`src/rtl/mask_assembler.sv`:
```
// rtl/mask_assembler.sv - collects index beats into a one-hot OR mask per frame
//
// Purpose: accepts a stream of bit indices, ORs their one-hot decodes into an
// accumulator, and presents the assembled mask, beat count and duplicate flag
// once the frame's last beat has been accepted. The result is held until the
// consumer takes it.
//
// Optional feature macro: MASK_ASSEMBLER_DUP_DETECT_EN (duplicate-index detection)
//
// Ports:
//   clk        in   clock, rising edge
//   reset_n    in   synchronous active-low reset
//   flush      in   discard the partially collected frame
//   in_valid   in   index beat valid
//   in_ready   out  index beat accepted when in_valid & in_ready
//   in_idx     in   [n-1:0] bit position to set
//   in_last    in   final beat of the frame
//   out_valid  out  assembled mask available
//   out_ready  in   consumer takes the mask
//   out_mask   out  [2**n-1:0] OR of one-hot decodes of the frame's indices
//   out_count  out  [n:0] accepted beats in frame, saturating at all-ones
//   out_dup    out  frame repeated an index (0 when detection is not built)

module mask_assembler #(
  parameter int n = 3
) (
  input  logic              clk,
  input  logic              reset_n,
  input  logic              flush,
  input  logic              in_valid,
  output logic              in_ready,
  input  logic [n-1:0]      in_idx,
  input  logic              in_last,
  output logic              out_valid,
  input  logic              out_ready,
  output logic [2**n-1:0]   out_mask,
  output logic [n:0]        out_count,
  output logic              out_dup
);

  localparam int w = 2**n;
  localparam logic [n:0] cnt_max = '1;

  typedef enum logic {
    st_collect = 1'b0,
    st_hold    = 1'b1
  } state_t;

  state_t state_q;
  state_t state_d;

  logic [w-1:0] acc_q;
  logic [n:0]   cnt_q;
  logic [w-1:0] mask_q;
  logic [n:0]   count_q;

  logic         accept;
  logic [w-1:0] idx_onehot;
  logic [n:0]   cnt_inc;

  assign accept     = in_valid & in_ready;
  assign idx_onehot = {{(w-1){1'b0}}, 1'b1} << in_idx;
  assign cnt_inc    = (cnt_q == cnt_max) ? cnt_q : cnt_q + {{n{1'b0}}, 1'b1};

  // State register
  always_ff @(posedge clk) begin
    if (!reset_n) begin
      state_q <= st_collect;
    end else begin
      state_q <= state_d;
    end
  end

  // Next-state logic
  always_comb begin
    state_d = state_q;
    case (state_q)
      st_collect: if (accept && in_last) state_d = st_hold;
      st_hold:    if (out_ready)         state_d = st_collect;
      default:                           state_d = st_collect;
    endcase
  end

  // Outputs decoded from state. in_ready is gated by reset_n so no beat
  // appears accepted while the block is being reset.
  always_comb begin
    in_ready  = 1'b0;
    out_valid = 1'b0;
    case (state_q)
      st_collect: in_ready  = reset_n & ~flush;
      st_hold:    out_valid = 1'b1;
      default:    ;
    endcase
  end

  // Accumulator, beat count and held result. The held registers are cleared
  // on the consumer handshake so the outputs read 0 whenever out_valid is 0.
  always_ff @(posedge clk) begin
    if (!reset_n) begin
      acc_q   <= '0;
      cnt_q   <= '0;
      mask_q  <= '0;
      count_q <= '0;
    end else begin
      case (state_q)
        st_collect: begin
          if (flush) begin
            acc_q <= '0;
            cnt_q <= '0;
          end else if (accept) begin
            if (in_last) begin
              mask_q  <= acc_q | idx_onehot;
              count_q <= cnt_inc;
            end else begin
              acc_q <= acc_q | idx_onehot;
              cnt_q <= cnt_inc;
            end
          end
        end
        st_hold: begin
          if (out_ready) begin
            acc_q   <= '0;
            cnt_q   <= '0;
            mask_q  <= '0;
            count_q <= '0;
          end
        end
        default: ;
      endcase
    end
  end

  assign out_mask  = mask_q;
  assign out_count = count_q;

`ifdef MASK_ASSEMBLER_DUP_DETECT_EN
  logic dup_q;
  logic dup_out_q;
  logic dup_hit;

  // A beat is a duplicate when its bit is already present from earlier beats.
  assign dup_hit = acc_q[in_idx];

  always_ff @(posedge clk) begin
    if (!reset_n) begin
      dup_q     <= 1'b0;
      dup_out_q <= 1'b0;
    end else begin
      case (state_q)
        st_collect: begin
          if (flush) begin
            dup_q <= 1'b0;
          end else if (accept) begin
            if (in_last) begin
              dup_out_q <= dup_q | dup_hit;
            end else begin
              dup_q <= dup_q | dup_hit;
            end
          end
        end
        st_hold: begin
          if (out_ready) begin
            dup_q     <= 1'b0;
            dup_out_q <= 1'b0;
          end
        end
        default: ;
      endcase
    end
  end

  assign out_dup = dup_out_q;
`else
  assign out_dup = 1'b0;
`endif

endmodule
```
`config.mk`:
```
export PLATFORM = ihp-sg13g2
export DESIGN_NAME = mask_assembler
export DESIGN_NICKNAME = d
export VERILOG_FILES = /design/src/rtl/mask_assembler.sv
export SDC_FILE = /design/constraint.sdc
export NUM_CORES = 1
export LEC_CHECK = 0
export ABC_AREA = 1
export BUFFER_PORTS_ARGS = -buffer_cell sg13g2_buf_2
export CAP_MARGIN = 10
export CORE_MARGIN = 24
export CORE_UTILIZATION = 45
export CTS_CLUSTER_DIAMETER = 150
export CTS_CLUSTER_SIZE = 7
export DETAILED_ROUTE_END_ITERATION = 8
export PLACE_DENSITY_LB_ADDON = 0.2
export SYNTH_ARGS = -nofsm -noshare
export SYNTH_HDL_FRONTEND = slang
export SYNTH_SLANG_ARGS = --single-unit
```
`constraint.sdc`:
```
create_clock -name clk -period 1.3 [get_ports clk]
set_input_delay 0.065 -clock clk [delete_from_list [all_inputs] [get_ports clk]]
set_output_delay 0.065 -clock clk [all_outputs]
set_load 0.02 [all_outputs]
```
`ihp-sg13g2_excerpts/config.mk`:
```
# Excerpt of ihp-sg13g2/config.mk
# The design's config.mk overrides what is set with ?=.
export DONT_USE_CELLS += \
sg13g2_lgcp_1 \
sg13g2_sighold \
sg13g2_slgcp_1 \
sg13g2_dfrbp_2
export MIN_ROUTING_LAYER    ?= Metal2
export MAX_ROUTING_LAYER    ?= Metal5
```
`ihp-sg13g2_excerpts/tech.lef`:
```
# Excerpt of ihp-sg13g2/lef/sg13g2_tech.lef
LAYER Metal2
  TYPE ROUTING ;
  DIRECTION VERTICAL ;
  PITCH 0.48 ;
  WIDTH 0.20 ;
END Metal2
LAYER Metal3
  TYPE ROUTING ;
  DIRECTION HORIZONTAL ;
  PITCH 0.42 ;
  WIDTH 0.20 ;
END Metal3
LAYER Metal4
  TYPE ROUTING ;
  DIRECTION VERTICAL ;
  PITCH 0.48 ;
  WIDTH 0.20 ;
END Metal4
LAYER Metal5
  TYPE ROUTING ;
  DIRECTION HORIZONTAL ;
  PITCH 0.42 ;
  WIDTH 0.20 ;
END Metal5
# Excerpt of ihp-sg13g2/lef/sg13g2_stdcell.lef
SITE CoreSite
  CLASS CORE ;
  SIZE 0.48 BY 3.78 ;
END CoreSite
```
`ihp-sg13g2_excerpts/setRC.tcl`:
```
# Excerpt of ihp-sg13g2/setRC.tcl
# kohm/um and pF/um, for estimates until the routed wires are extracted.
set_layer_rc -layer Metal2 -resistance 2.53519E-03 -capacitance 1.69121E-04
set_layer_rc -layer Metal3 -resistance 1.54329E-03 -capacitance 1.82832E-04
set_layer_rc -layer Metal4 -resistance 6.31424E-04 -capacitance 1.66454E-04
set_layer_rc -layer Metal5 -resistance 6.84051E-04 -capacitance 8.57431E-05
set_wire_rc -signal -resistance 2.07259E-03 -capacitance 1.73072E-04
set_wire_rc -clock -resistance 2.48603E-03 -capacitance 1.44812E-04
```
`ihp-sg13g2_excerpts/cells.lib`:
```
/* An excerpt, not the whole library; the values are those that the flow read. Cells: for some kinds
   of gate, the type with the most instances after synthesis of the first run. Some cells of the
   worst setup path after layout of the first run are included. Delay tables are given for some arcs
   of that path. Further tables are examples, with their first few index points only. Everything
   else is left out. */
/* ihp-sg13g2/lib/sg13g2_stdcell_typ_1p20V_25C.lib */
library (sg13g2_stdcell_typ_1p20V_25C) {
  delay_model : table_lookup;
  capacitive_load_unit (1,pf);
  leakage_power_unit : "1pW";
  time_unit : "1ns";
  voltage_unit : "1V";
  input_threshold_pct_fall : 50;
  input_threshold_pct_rise : 50;
  nom_temperature : 25;
  nom_voltage : 1.2;
  output_threshold_pct_fall : 50;
  output_threshold_pct_rise : 50;
  slew_lower_threshold_pct_fall : 20;
  slew_lower_threshold_pct_rise : 20;
  slew_upper_threshold_pct_fall : 80;
  slew_upper_threshold_pct_rise : 80;
  operating_conditions (sg13g2_stdcell_typ_1p20V_25C) {
    process : 1;
    temperature : 25;
    voltage : 1.2;
  }
  lu_table_template (TIMING_DELAY_7x7ds1) {
    variable_1 : input_net_transition;
    variable_2 : total_output_net_capacitance;
  }
  power_lut_template (passive_POWER_7x1ds1) {
    variable_1 : input_transition_time;
  }
  cell (sg13g2_dfrbpq_1) {
    area : 48.9888;
    cell_leakage_power : 510.516;
    pin (Q) {
      direction : "output";
      function : "IQ";
      max_capacitance : 0.3;
      timing () {
        related_pin : "CLK";
        timing_sense : non_unate;
        timing_type : rising_edge;
        cell_fall (TIMING_DELAY_7x7ds1) {
          index_1 ("0.0186, 0.0966, 0.174, 0.3294, 0.6408, 1.263, 2.5074");
          index_2 ("0.001, 0.0234, 0.039, 0.0648, 0.108, 0.18, 0.3");
          values ( \
            "0.154285, 0.209118, 0.243731, 0.300859, 0.396453, 0.555453, 0.820278", \
            "0.191894, 0.246853, 0.281603, 0.338701, 0.434144, 0.593605, 0.857955", \
            "0.217177, 0.272107, 0.306819, 0.363899, 0.459339, 0.618299, 0.883161", \
            "0.253708, 0.308658, 0.343414, 0.400468, 0.495945, 0.654813, 0.919667", \
            "0.304544, 0.359502, 0.394272, 0.451322, 0.546755, 0.705678, 0.97054", \
            "0.373717, 0.428682, 0.463415, 0.520528, 0.615938, 0.774976, 1.03977", \
            "0.460282, 0.51517, 0.549932, 0.607023, 0.702482, 0.861511, 1.12629" \
          );
        }
      }
    }
    pin (CLK) {
      direction : "input";
      capacitance : 0.00276968;
      rise_capacitance : 0.00296935;
      fall_capacitance : 0.00253673;
      internal_power () {
        rise_power (passive_POWER_7x1ds1) {
          index_1 ("0.0186, 0.0966");
          values ( \
            "0.0110468, 0.0106605" \
          );
        }
      }
    }
    pin (D) {
      direction : "input";
      capacitance : 0.00141962;
      rise_capacitance : 0.00140953;
      fall_capacitance : 0.00142972;
    }
    pin (RESET_B) {
      direction : "input";
      capacitance : 0.00508666;
      rise_capacitance : 0.00509659;
      fall_capacitance : 0.00507838;
    }
    ff (IQ,IQN) {
      clear : "RESET_B'";
      clocked_on : "CLK";
      next_state : "D";
    }
  }
  cell (sg13g2_inv_1) {
    area : 5.4432;
    cell_leakage_power : 63.0032;
    pin (Y) {
      direction : "output";
      function : "!(A)";
      max_capacitance : 0.3;
    }
    pin (A) {
      direction : "input";
      capacitance : 0.00286745;
      rise_capacitance : 0.0029192;
      fall_capacitance : 0.00281571;
    }
  }
  cell (sg13g2_nand2_1) {
    area : 7.2576;
    cell_leakage_power : 81.2456;
    pin (Y) {
      direction : "output";
      function : "!(A*B)";
      max_capacitance : 0.3;
    }
    pin (A) {
      direction : "input";
      capacitance : 0.00288593;
      rise_capacitance : 0.00292764;
      fall_capacitance : 0.00284422;
    }
    pin (B) {
      direction : "input";
      capacitance : 0.00297812;
      rise_capacitance : 0.00309603;
      fall_capacitance : 0.0028602;
    }
  }
  cell (sg13g2_nor2_1) {
    area : 7.2576;
    cell_leakage_power : 82.9235;
    pin (Y) {
      direction : "output";
      function : "!(A+B)";
      max_capacitance : 0.3;
      timing () {
        related_pin : "B";
        timing_sense : negative_unate;
        timing_type : combinational;
        cell_rise (TIMING_DELAY_7x7ds1) {
          index_1 ("0.0186, 0.0966, 0.174, 0.3294, 0.6408, 1.263, 2.5074");
          index_2 ("0.001, 0.0234, 0.039, 0.0648, 0.108, 0.18, 0.3");
          values ( \
            "0.0354437, 0.167884, 0.257977, 0.406183, 0.654438, 1.06774, 1.75696", \
            "0.0583183, 0.203188, 0.293381, 0.442158, 0.690831, 1.10461, 1.79402", \
            "0.0706742, 0.236449, 0.327929, 0.476635, 0.725244, 1.14, 1.82824", \
            "0.0875366, 0.294866, 0.395804, 0.54924, 0.798443, 1.21217, 1.90141", \
            "0.110238, 0.382659, 0.507416, 0.682432, 0.944948, 1.36212, 2.05097", \
            "0.139966, 0.503209, 0.664244, 0.885028, 1.19355, 1.64636, 2.34522", \
            "0.178398, 0.659607, 0.878351, 1.16965, 1.5666, 2.11326, 2.89652" \
          );
        }
      }
    }
    pin (A) {
      direction : "input";
      capacitance : 0.00304068;
      rise_capacitance : 0.00301218;
      fall_capacitance : 0.00306918;
    }
    pin (B) {
      direction : "input";
      capacitance : 0.00291906;
      rise_capacitance : 0.00299277;
      fall_capacitance : 0.00284534;
    }
  }
}
```
### Yosys cells after proc, flatten, opt, wreduce, memory -nomap -nowiden

Cells that the tools add are included.

* reductions and logical operators: 3
* eq/ne operators: 7
* multiplexer cells: 24
* $add $sub $neg: 1
* bitwise logic cells: 5
* shift-type cells: 1

Operators with widths (number)
* two-way mux 8 bit: 7
* two-way mux 4 bit: 8
* case mux 8 bit (2 select lines): 2
* case mux 4 bit (2 select lines): 2
* != test 2 bit, second input constant: 4
* OR 8 bit: 1
* << shifter 1 x 3 -> 8 bit, first input constant: 1
* != test 3 bit, second input constant: 2
* adder 4 x 1 -> 4 bit, second input constant: 1
* == test 4 bit, second input constant: 1
* two-way mux 1 bit: 4
* AND reduction 4 bit: 1
* AND reduction 3 bit: 1
* bitwise AND 1 bit: 2
* NOT 1 bit: 2
* case mux 1 bit (2 select lines): 1
* logical AND 1 bit: 1

* flip-flop bits (word level): 25
* output and inout port bits: 15
* word-level logic and storage cells: 46
* input port bits: 9

### Logic depth before layout (Yosys ltp)

Gate-level depths: netlist of the first run.

* depth in word-level cells: 7
* mapped depth: 7
* gate-level depth less buffers: 7

### Worst setup path before layout of the first run

OpenSTA, ideal clock, no wires.

* path kind: register to register
* from: reg state_q
* to: reg count_q[0], in the netlist out_count[0]
* data arrival time: 0.918 ns
* stages on the path, launching flop included: 7
* path buffers: 1
* setup time: 0.126 ns
* clock period less this slack: 1.045 ns
* required time: 1.174 ns
* path slack: 0.255 ns
* path through: dfrbpq_1 > nor3_2 > nand3_1 > inv_1 > buf_2 > nand2_1 > a21oi_1

* cells in the longest elaborated chain, start to end: 4
* elaborated cells on any way between the ends: 9
* classes of those cells: 4 x eq/ne; 2 x mux; 2 x bitwise; 1 x reduce/logical

Ends and longest elaborated chain
* start: declaration: line 49 `state_t state_q;`
* start signal: assignment: line 68 `state_q <= st_collect;`
* start signal: assignment: line 70 `state_q <= state_d;`
* two-way mux 1 bit: line 89 `case (state_q)`
* via in_ready: line 31 `output logic in_ready,`
* bitwise AND 1 bit: line 61 `assign accept = in_valid & in_ready;`
* != test 2 bit (no line)
* AND reduction 4 bit (no line)
* end signal: assignment: line 113 `count_q <= cnt_inc;`
* end: declaration: line 55 `logic [n:0] count_q;`

The timed path passes the listed nets, and every way through them passes these cells.
A chain may end at the register's enable or synchronous reset.

### Final worst setup path of the first run

* from: reg state_q
* to: reg acc_q[4]

* cells in the longest elaborated chain, start to end: 4
* elaborated cells on any way between the ends: 8
* classes of those cells: 3 x eq/ne; 2 x mux; 2 x bitwise; 1 x reduce/logical

Ends and longest elaborated chain
* two-way mux 1 bit: line 89
* bitwise AND 1 bit: line 61
* != test 3 bit (no line)
* AND reduction 3 bit (no line)
* end signal: assignment: line 115 `acc_q <= acc_q | idx_onehot;`
* end: declaration: line 52 `logic [w-1:0] acc_q;`

Several ways; a longest one is shown, not always the timed one.

### The excerpt's cells in the synthesized netlist of the first run

Cells by type
* nand2_1: number 51, area 370.1 um^2
* dfrbpq_1: number 25, area 1224.7 um^2
* nor2_1: number 21, area 152.4 um^2
* inv_1: number 19, area 103.4 um^2
* other types (15): number 70, area 638.7 um^2
* total: number 186, area 2489.4 um^2

### Cell delays on the worst setup path of the routed design of the first run

Extracted parasitics: loads include the wires, and delays are computed at the effective capacitance, not at the whole load.

* path kind: register to register
* launch clock arrival: 0.2029 ns

Arc by arc
* dfrbpq_1: arc CLK to Q, edges rise to fall, input wire delay 0.0000 ns, slew at the input 0.0528 ns, fanout 5, output load 0.0237 pF, cell delay 0.2262 ns, arrival at the output 0.4291 ns
* nor2_2: arc A to Y, edges fall to rise, input wire delay 0.0001 ns, slew at the input 0.0784 ns, fanout 2, output load 0.0069 pF, cell delay 0.0763 ns, arrival at the output 0.5055 ns
* buf_1: arc A to X, edges rise to rise, input wire delay 0.0000 ns, slew at the input 0.0502 ns, fanout 6, output load 0.0304 pF, cell delay 0.1484 ns, arrival at the output 0.6540 ns
* buf_1: arc A to X, edges rise to rise, input wire delay 0.0002 ns, slew at the input 0.1296 ns, fanout 8, output load 0.0357 pF, cell delay 0.1924 ns, arrival at the output 0.8466 ns
* nand2_1: arc B to Y, edges rise to fall, input wire delay 0.0006 ns, slew at the input 0.1511 ns, fanout 1, output load 0.0064 pF, cell delay 0.0981 ns, arrival at the output 0.9453 ns
* nand3_1: arc C to Y, edges fall to rise, input wire delay 0.0001 ns, slew at the input 0.0611 ns, fanout 1, output load 0.0043 pF, cell delay 0.0586 ns, arrival at the output 1.0040 ns
* nand2_1: arc A to Y, edges rise to fall, input wire delay 0.0000 ns, slew at the input 0.0489 ns, fanout 1, output load 0.0041 pF, cell delay 0.0530 ns, arrival at the output 1.0571 ns
* nor2_1: arc B to Y, edges fall to rise, input wire delay 0.0000 ns, slew at the input 0.0405 ns, fanout 1, output load 0.0046 pF, cell delay 0.0637 ns, arrival at the output 1.1208 ns

* data arrival time: 1.1208 ns
* required time: 1.3796 ns
* path slack: 0.2587 ns

==> results of run 1 <==
## power breakdown
part | switching (mW) | internal, mW
combinational | 0.0976 | 0.0555
clock | 0.174 | 0.149
sequential | 0.0122 | 1.08
## synthesized netlist by cell type (all sizes together) (2+ instances only)
master,n,share of area [%]
o21ai,9,3.3
nand3,24,8.7
nor2b,4,1.5
a21oi,13,5.0
nand2b,2,0.73
nand2,53,16
nor2,22,6.6
buf,9,2.8
inv,20,4.4
nand4,2,0.87
dfrbpq,25,49
## final timing paths
check | end | slack [ps] | cells after the start
max | acc_q[4]$_SDFFE_PN0P_ | 260 | 7
min | acc_q[2]$_SDFFE_PN0P_ | 60 | 3
max reg2reg | acc_q[4]$_SDFFE_PN0P_ | 260 | 7
min reg2reg | out_mask[3]$_SDFFE_PN0P_ | 310 | 2
## worst reg2reg max path, stage by stage, from the launching register on
cell and delay, ps:
dfrbpq_1 230, nor2_2 80, buf_1 150, buf_1 190, nand2_1 100, nand3_1 60, nand2_1 50, nor2_1 60
## state kept, by name, summed over array words and instances, names as in the netlist
| register | cells |
|---|---|
| cnt_q | 4 |
| state_q | 1 |
| out_mask | 8 |
| acc_q | 8 |
| out_count | 4 |
## final cells by class
cell class              count  area [sq um]
clock buffers               5          72.6
clock inverters             3          16.3
fillers                   325          2340
inverters                  20           111
multi-input cells         130          1070
flip-flops and latches     25          1220
tie cells                  26           189
repair buffers             34           288
## logic make-up (layout without fill, tap and decap cells)
family | after synthesis | in the layout | synth area share [%]
other cells | 2 | 26 | 0.583
compound gates | 22 | 22 | 8.24
simple gates | 108 | 108 | 34.8
flops | 25 | 25 | 49.2
buf+inv | 29 | 62 | 7.22
## per-layer routing
metal	global-route usage [%]	vias to the layer above	part of all wire, %
Metal1	-	693	-
Metal2	11.2	508	55
Metal3	6.45	23	42
Metal4	0	0	2.5
Metal5	0	-	0
## per-stage QoR
step	instance area, sq um	hold slack (ps)	power (mW)	instances	util [%]
3_3_place_gp	2880	277	1.26	235	54.3
3_5_place_dp	2880	272	1.26	235	54.3
5_1_grt	2970	53.9	1.63	243	56.0
4_1_cts	2970	54.9	1.58	243	56.0
6_report	2970	63.0	1.57	243	56.0
2_1_floorplan	2660	151	1.21	210	-
==> impl_metrics.toml, run 1 <==
[sta]
finalCritPeriodShare_pct = 80.1
clock.fmax_mhz = 960
slew_headroom_pct = 93.1
slew_viol_final = 0
layout_min_cycle_time_ps = 1040
finClkSkew_ps = 9.84
worst_pin_slew_ps = 174
setup_tns_ps = 0
setup_slack_ps = 259
finalSetupViolCount = 0
hold_violations = 0
rsz0062_at_grt = "false"
drv_fanout = 0

[floorplan]
tap_cells = 0
die_h_um = 122
core_area_sq_um = 5310
dieWidth_um = 122
die_area_sq_um = 15000
initial_core_util_pct = 46.9
boundaryPins = 24
placementRows = 19

[synthesis]
yosysWarnings = 1
seq_area_frac_synth_pct = 49.2
synth_cells = 186
ys_seq_elements = 25
synthFlopType = "dfrbpq_1"
syn_area_sq_um = 2490
syn_avg_cell_area_sq_um = 13.4
ys_types = 19

[grt]
grt_pass1_vias = 1225
grt_overflow_total = 0
grt.total_usage_pct = 4.28
grt_max_degree = 9
antenna_found_initial = 0
grt_pass1_wl_um = 6890

[layout]
num_antenna_cells = 0
final_cell_mix = "51 x nand2_1, 25 x dfrbpq_1, 25 x tiehi"
fin_nets = 251
drive_gt1_share_pct = 14.0
area_growth_pct = 19.4
layout_commonest_cell = "nand2_1"

[clock_network]
clock_latency_ps = 200
clock-root-buffer = "buf_4"
path_clk_slew_ps = 50
htree_levels = 2
post_cts_resized = 0
cts_tree = "done"
numClockSinks = 25
numCtsBuffers = 5
postCtsSetupBuffers = 0
hold_buffers = 0
cts_buffer_depth = 2

[critical_path]
crit_family = "simple AND/OR/NAND/NOR gates"
slowest_stage = "dfrbpq_1"
rr_startpoint = "state_q$_SDFF_PN0_"
cp_slowest_stage_delay_ps = 230
crit_arrival_ps = 1120
crit_required_ps = 1380
start_kind = "register"
path_cells = "nor2_2, buf_1, buf_1, nand2_1, nand3_1, nand2_1, nor2_1"
cp_max_fo = 8
crit_start = "state_q$_SDFF_PN0_"
crit_buf_inv = 2
critPathKind = "reg2reg"
end_kind = "register"

[routing]
firstDrtPassIters = 4
drc = 0
wl_per_cell_um = 18.3
routed_wl_um = 4460
ant_nets = 0
metal3_length_um = 1870
wl_metal4_um = 113
drt_iter0_drc = 64
via_per_inst = 5.04
drt-metal2-wl_um = 2470
via_count = 1224

[hold_path]
hp-class = "in2reg"
hold_start = "reset_n"

[pwr]
power_density_nw_per_um2 = 528
p_leak_nw = 152
ir_drop_mv = 3.09

[placement]
io_buffers = 22
dp_hpwl_um = 3660
dp_worst_setup_slack_ps = 281
gp_congestion = 0.459

[flow_run]
maxCapViolCount = 0

[run_status]
status = "complete, no violations"
Power figures use the tool's default switching activity.
==> run 2, diff against run 1 <==
==> constraint.sdc (replaced) <==
create_clock -name clk -period 1 [get_ports clk]
set_input_delay 0.05 -clock clk [delete_from_list [all_inputs] [get_ports clk]]
set_output_delay 0.05 -clock clk [all_outputs]
set_load 0.02 [all_outputs]
==> run 2 against run 1 <==
Core utilization grew 3.3 points. Total power rose by 31%. Hold slack got worse by 19 ps. Combinational power is 47% higher. Final area grew 5.9%. Clock skew decreased by 3.7 ps. Critical path type unchanged. Highest routed layer unchanged.
==> impl_metrics.toml, run 2 (synthesis gave the netlist of run 1 again) <==
[run_status]
status = "complete, no violations"

[sta]
hold_ws_ps = 44.0
slew_headroom_pct = 93.6
worst_pin_slew_ps = 160
slew_viol_final = 0
hold_violations = 0
rsz0062_at_grt = "true"
finalCritPeriodShare_pct = 94.0
finalSetupViolCount = 0
clock.fmax_mhz = 1060
drv_fanout = 0
layout_min_cycle_time_ps = 940
finClkSkew_ps = 6.13

[routing]
drt-metal2-wl_um = 2410
drc = 0
via_per_inst = 4.87
ant_nets = 0
firstDrtPassIters = 4
wl_per_cell_um = 17.1
via_count = 1238
routed_wl_um = 4340
metal3_length_um = 1840
wl_metal4_um = 98
drt_iter0_drc = 37

[layout]
fin_util_pct = 59.3
final_cell_mix = "48 x nand2_1, 30 x buf_2, 25 x tiehi"
num_antenna_cells = 0
layout_commonest_cell = "nand2_1"
fin_nets = 262
area_growth_pct = 26.5
drive_gt1_share_pct = 21.7

[clock_network]
clock-root-buffer = "buf_4"
path_clk_slew_ps = 50
numClockSinks = 25
cts_tree = "done"
clock_latency_ps = 200
cts_buffer_depth = 2
htree_levels = 2
numCtsBuffers = 5

[pwr]
finalPower_mw = 2.06
netSwitchingFraction_pct = 17.9
p_leak_nw = 146
power_density_nw_per_um2 = 654
seqPwrFrac_pct = 69.0
p_comb_share_pct = 10.9
clockPowerShare_pct = 20.1
power_switching_mw = 0.369
intPower_mw = 1.69
ir_drop_mv = 9.21

[critical_path]
crit_buf_inv = 2
crit_arrival_ps = 1030
slowest_stage = "dfrbpq_2"
path_cells = "nor2_2, nand4_1, buf_2, a21oi_2, buf_8, nand2_2, nor2b_1"
cp_max_fo = 8
critPathKind = "reg2reg"
crit_required_ps = 1090
cp_slowest_stage_delay_ps = 210
start_kind = "register"
end_kind = "register"
crit_family = "simple AND/OR/NAND/NOR gates"

[placement]
io_buffers = 22
gp_congestion = 0.477
dp_hpwl_um = 3480

[grt]
grt_pass1_wl_um = 6830
grt_max_degree = 9
grt.total_usage_pct = 4.17
grt_pass1_vias = 1260
antenna_found_initial = 0
grt_overflow_total = 0

[floorplan]
die_area_sq_um = 15000
tap_cells = 0
core_area_sq_um = 5310
initial_core_util_pct = 46.9
boundaryPins = 24
placementRows = 19
die_h_um = 122
dieWidth_um = 122

[hold_path]
hp-class = "in2reg"

[flow_run]
maxCapViolCount = 0
==> run 2: changes by cell type in the layout (fill, tap and decap cells not counted), moves of 2 or more <==
cell,change
nor2_2,+5
nand2_1,-3
inv_2,+2
buf_2,+7
nor2_1,-5
nand2_2,+3
inv_1,-2
buf_8,+3
==> run 2: worst register-to-register path, stage by stage (launching register included) <==
cell and delay (ps):
dfrbpq_2 210, nor2_2 60, nand4_1 120, buf_2 110, a21oi_2 100, buf_8 110
nand2_2 40, nor2b_1 70
==> run 2: path summary, 6_finish.rpt <==
check	to	slack, ps	startpoint	cells past startpoint
hold / removal	out_count[2]$_SDFFE_PN0P_	40	reset_n	3
hold reg to reg	acc_q[6]$_SDFFE_PN0P_	300	acc_q[6]$_SDFFE_PN0P_	2
setup / recovery	cnt_q[1]$_SDFFE_PN0P_	60	state_q$_SDFF_PN0_	7
setup reg to reg	cnt_q[1]$_SDFFE_PN0P_	60	state_q$_SDFF_PN0_	7
==> run 2: what timing repair did <==
action / in CTS / in global routing
pin swaps: 0 / 12
endpoints found under the setup margin: 1 / 20
hold buffers: 0 / 0
gates cloned: 0 / 0
setup buffers: 0 / 9
endpoints found under the hold margin: 0 / 0
resized for setup: 1 / 15
==> run 2: power by group through the flow <==
stage / Clock (mW) / Sequential, mW / Combinational, mW
final: 0.413 / 1.42 / 0.225
after global routing: 0.469 / 1.42 / 0.256
after global placement: 0 / 1.44 / 0.202
after detailed placement: 0 / 1.44 / 0.204
after CTS: 0.428 / 1.42 / 0.205
after floorplan: 0 / 1.44 / 0.137
==> run 2: cell type report <==
type,instances,area (sq um)
Fill cell,309,2160
Tie cell,26,189
Clock buffer,5,72.6
Inverter,20,114
Timing Repair Buffer,45,430
Multi-Input combinational cell,130,1100
Sequential cell,25,1230
Clock inverter,3,16.3
==> run 2: metrics by stage <==
step / instance area, sq um / instances / setup slack, ps / TNS [ps]
2_1_floorplan: 2680 / 210 / 2.03 / 0
3_3_place_gp: 2940 / 237 / 29.6 / 0
3_5_place_dp: 2940 / 237 / 23.4 / 0
4_1_cts: 3030 / 245 / 20.1 / 0
5_1_grt: 3150 / 254 / -38.5 / -257
6_report: 3150 / 254 / 60.3 / 0
==> run 2: metal layers <==
layer	GRT usage, %	vias up	part of all wire, %
Metal3	6.72	22	42
Metal2	10.4	503	55
Metal5	0	-	0
Metal4	0	0	2.3
Metal1	-	713	-
==> run 3, diff against run 2 <==
--- a/config.mk
+++ b/config.mk
@@ -8,10 +8,11 @@
 export ABC_AREA = 1
 export BUFFER_PORTS_ARGS = -buffer_cell sg13g2_buf_2
 export CAP_MARGIN = 10
+export CELL_PAD_IN_SITES_DETAIL_PLACEMENT = 0
+export CELL_PAD_IN_SITES_GLOBAL_PLACEMENT = 1
 export CORE_MARGIN = 24
-export CORE_UTILIZATION = 45
+export CORE_UTILIZATION = 43
 export CTS_CLUSTER_DIAMETER = 150
-export CTS_CLUSTER_SIZE = 7
 export DETAILED_ROUTE_END_ITERATION = 8
 export PLACE_DENSITY_LB_ADDON = 0.2
 export SYNTH_ARGS = -nofsm -noshare
==> run 3 against run 2 <==
Total power barely moved. Combinational power fell by 4%. Worst setup slack improved by 10 ps. Wire length rose by 5.9%. Die area rose by 2.8%. Non-clock buffer count fell by 4. Clock skew barely moved. Via count rose by 0.73%. Register-to-register slack barely moved. Critical path depth rose by 1.
==> impl_metrics.toml, run 3 (synthesis gave the netlist of run 1 again) <==
[pwr]
power_density_nw_per_um2 = 668
clockPowerShare_pct = 20.6
intPower_mw = 1.68
ir_drop_mv = 13.1
p_leak_nw = 156
seqPwrFrac_pct = 68.9
p_comb_share_pct = 10.5
finalPower_mw = 2.06
power_switching_mw = 0.379
netSwitchingFraction_pct = 18.4

[grt]
grt_overflow_total = 0
antenna_found_initial = 0
grt_pass1_wl_um = 7320
grt_busiest_layer = "Metal2"
grt.total_usage_pct = 4.26
metal3_usage_pct = 6.59
grt_pass1_vias = 1263
grt_util_metal4_pct = 0
grt_max_degree = 9
use_metal2_pct = 10.9

[clock_network]
numClockSinks = 25
clock_latency_ps = 200
hold_buffers = 0
numCtsBuffers = 5
clock-root-buffer = "buf_4"
cts_tree = "done"
path_clk_slew_ps = 50
cts_buffer_depth = 2
htree_levels = 2

[layout]
area_growth_pct = 24.0
fin_cells = 250
layout_commonest_cell = "nand2_1"
num_antenna_cells = 0
fin_nets = 258
drive_gt1_share_pct = 18.8
final_cell_mix = "49 x nand2_1, 28 x buf_2, 25 x tiehi"

[placement]
gp_congestion = 0.510
io_buffers = 22
place_inst = 238
dp_hpwl_um = 3640

[sta]
slew_headroom_pct = 93.7
finalSetupViolCount = 0
finalCritPeriodShare_pct = 92.9
layout_min_cycle_time_ps = 929
hold_violations = 0
clock.fmax_mhz = 1080
drv_fanout = 0
worst_pin_slew_ps = 158
slew_viol_final = 0
finClkSkew_ps = 5.78
rsz0062_at_grt = "true"

[critical_path]
crit_required_ps = 1090
cp_max_fo = 8
critPathKind = "reg2reg"
crit_arrival_ps = 1020
start_kind = "register"
end_kind = "register"

[routing]
firstDrtPassIters = 4
routed_wl_um = 4600
drt_iter0_drc = 60
drc = 0
via_per_inst = 4.99
wl_per_cell_um = 18.4
ant_nets = 0
via_count = 1247

[floorplan]
tap_cells = 0
placementRows = 19
die_h_um = 124
boundaryPins = 24
core_area_sq_um = 5450
dieWidth_um = 124
initial_core_util_pct = 45.7
die_area_sq_um = 15400

[flow_run]
maxCapViolCount = 0

[run_status]
status = "complete, no violations"

[hold_path]
hp-class = "in2reg"
==> run 3: cell count changes in the layout (fill, tap and decap cells not counted), moves of 2 or more <==
cell and change:
nor2_1 +4, buf_1 -2, nor2_2 -4, buf_2 -2
==> run 3: final cells by class <==
type                       count  area, sq um
fill                         332         2360
sequential                    25         1230
multi-input combinational    130         1080
clock inverter                 3         16.3
clock buffer                   5         72.6
tie                           26          189
timing repair buffer          41          388
inverter                      20          112
==> run 3: worst paths after layout <==
kind	startpoint	slack, ps	cells after the start	end
min reg2reg	out_count[3]$_SDFFE_PN0P_	310	2	out_count[3]$_SDFFE_PN0P_
min	reset_n	50	3	out_count[2]$_SDFFE_PN0P_
max	state_q$_SDFF_PN0_	70	8	acc_q[0]$_SDFFE_PN0P_
max reg2reg	state_q$_SDFF_PN0_	70	8	acc_q[0]$_SDFFE_PN0P_
==> run 3: worst max-delay path, stage by stage (launching register included) <==
cell and delay, ps:
dfrbpq_2 210, nor2_2 60, nand4_1 150, buf_1 110, nand2_2 50, buf_8 90, nand3_1 70, nand2_1 50
nor2_1 40
==> run 3: power by group through the flow <==
| stage | Combinational [mW] | Sequential [mW] | Clock [mW] |
|---|---|---|---|
| 5_1_grt | 0.247 | 1.42 | 0.488 |
| 4_1_cts | 0.209 | 1.42 | 0.444 |
| 2_1_floorplan | 0.137 | 1.44 | 0 |
| 3_3_place_gp | 0.203 | 1.44 | 0 |
| 3_5_place_dp | 0.205 | 1.44 | 0 |
| 6_report | 0.217 | 1.42 | 0.424 |
==> run 3: per-layer routing <==
| metal | wire length [um] | share of wire [%] |
|---|---|---|
| Metal4 | 16 | 0.35 |
| Metal3 | 2030 | 44 |
| Metal2 | 2560 | 56 |
| Metal5 | 0 | 0 |
==> run 3: what timing repair did <==
item	CTS	global route
gates resized for setup	1	8
endpoints found under the hold margin	0	0
endpoints found under the setup margin	6	21
setup buffers	1	3
pin swaps	1	2
==> run 3: per-stage QoR <==
step	utilization (%)	setup TNS [ps]	hold slack (ps)	setup WS, ps	area (sq um)
after floorplan	-	0	136	2.03	2680
after global placement	53.9	0	239	46.6	2940
after detailed placement	53.9	-11.0	249	-6.41	2940
after CTS	55.8	0	37.6	7.37	3040
after global routing	56.7	-232	32.4	-32.5	3090
final	56.7	0	46.9	70.6	3090
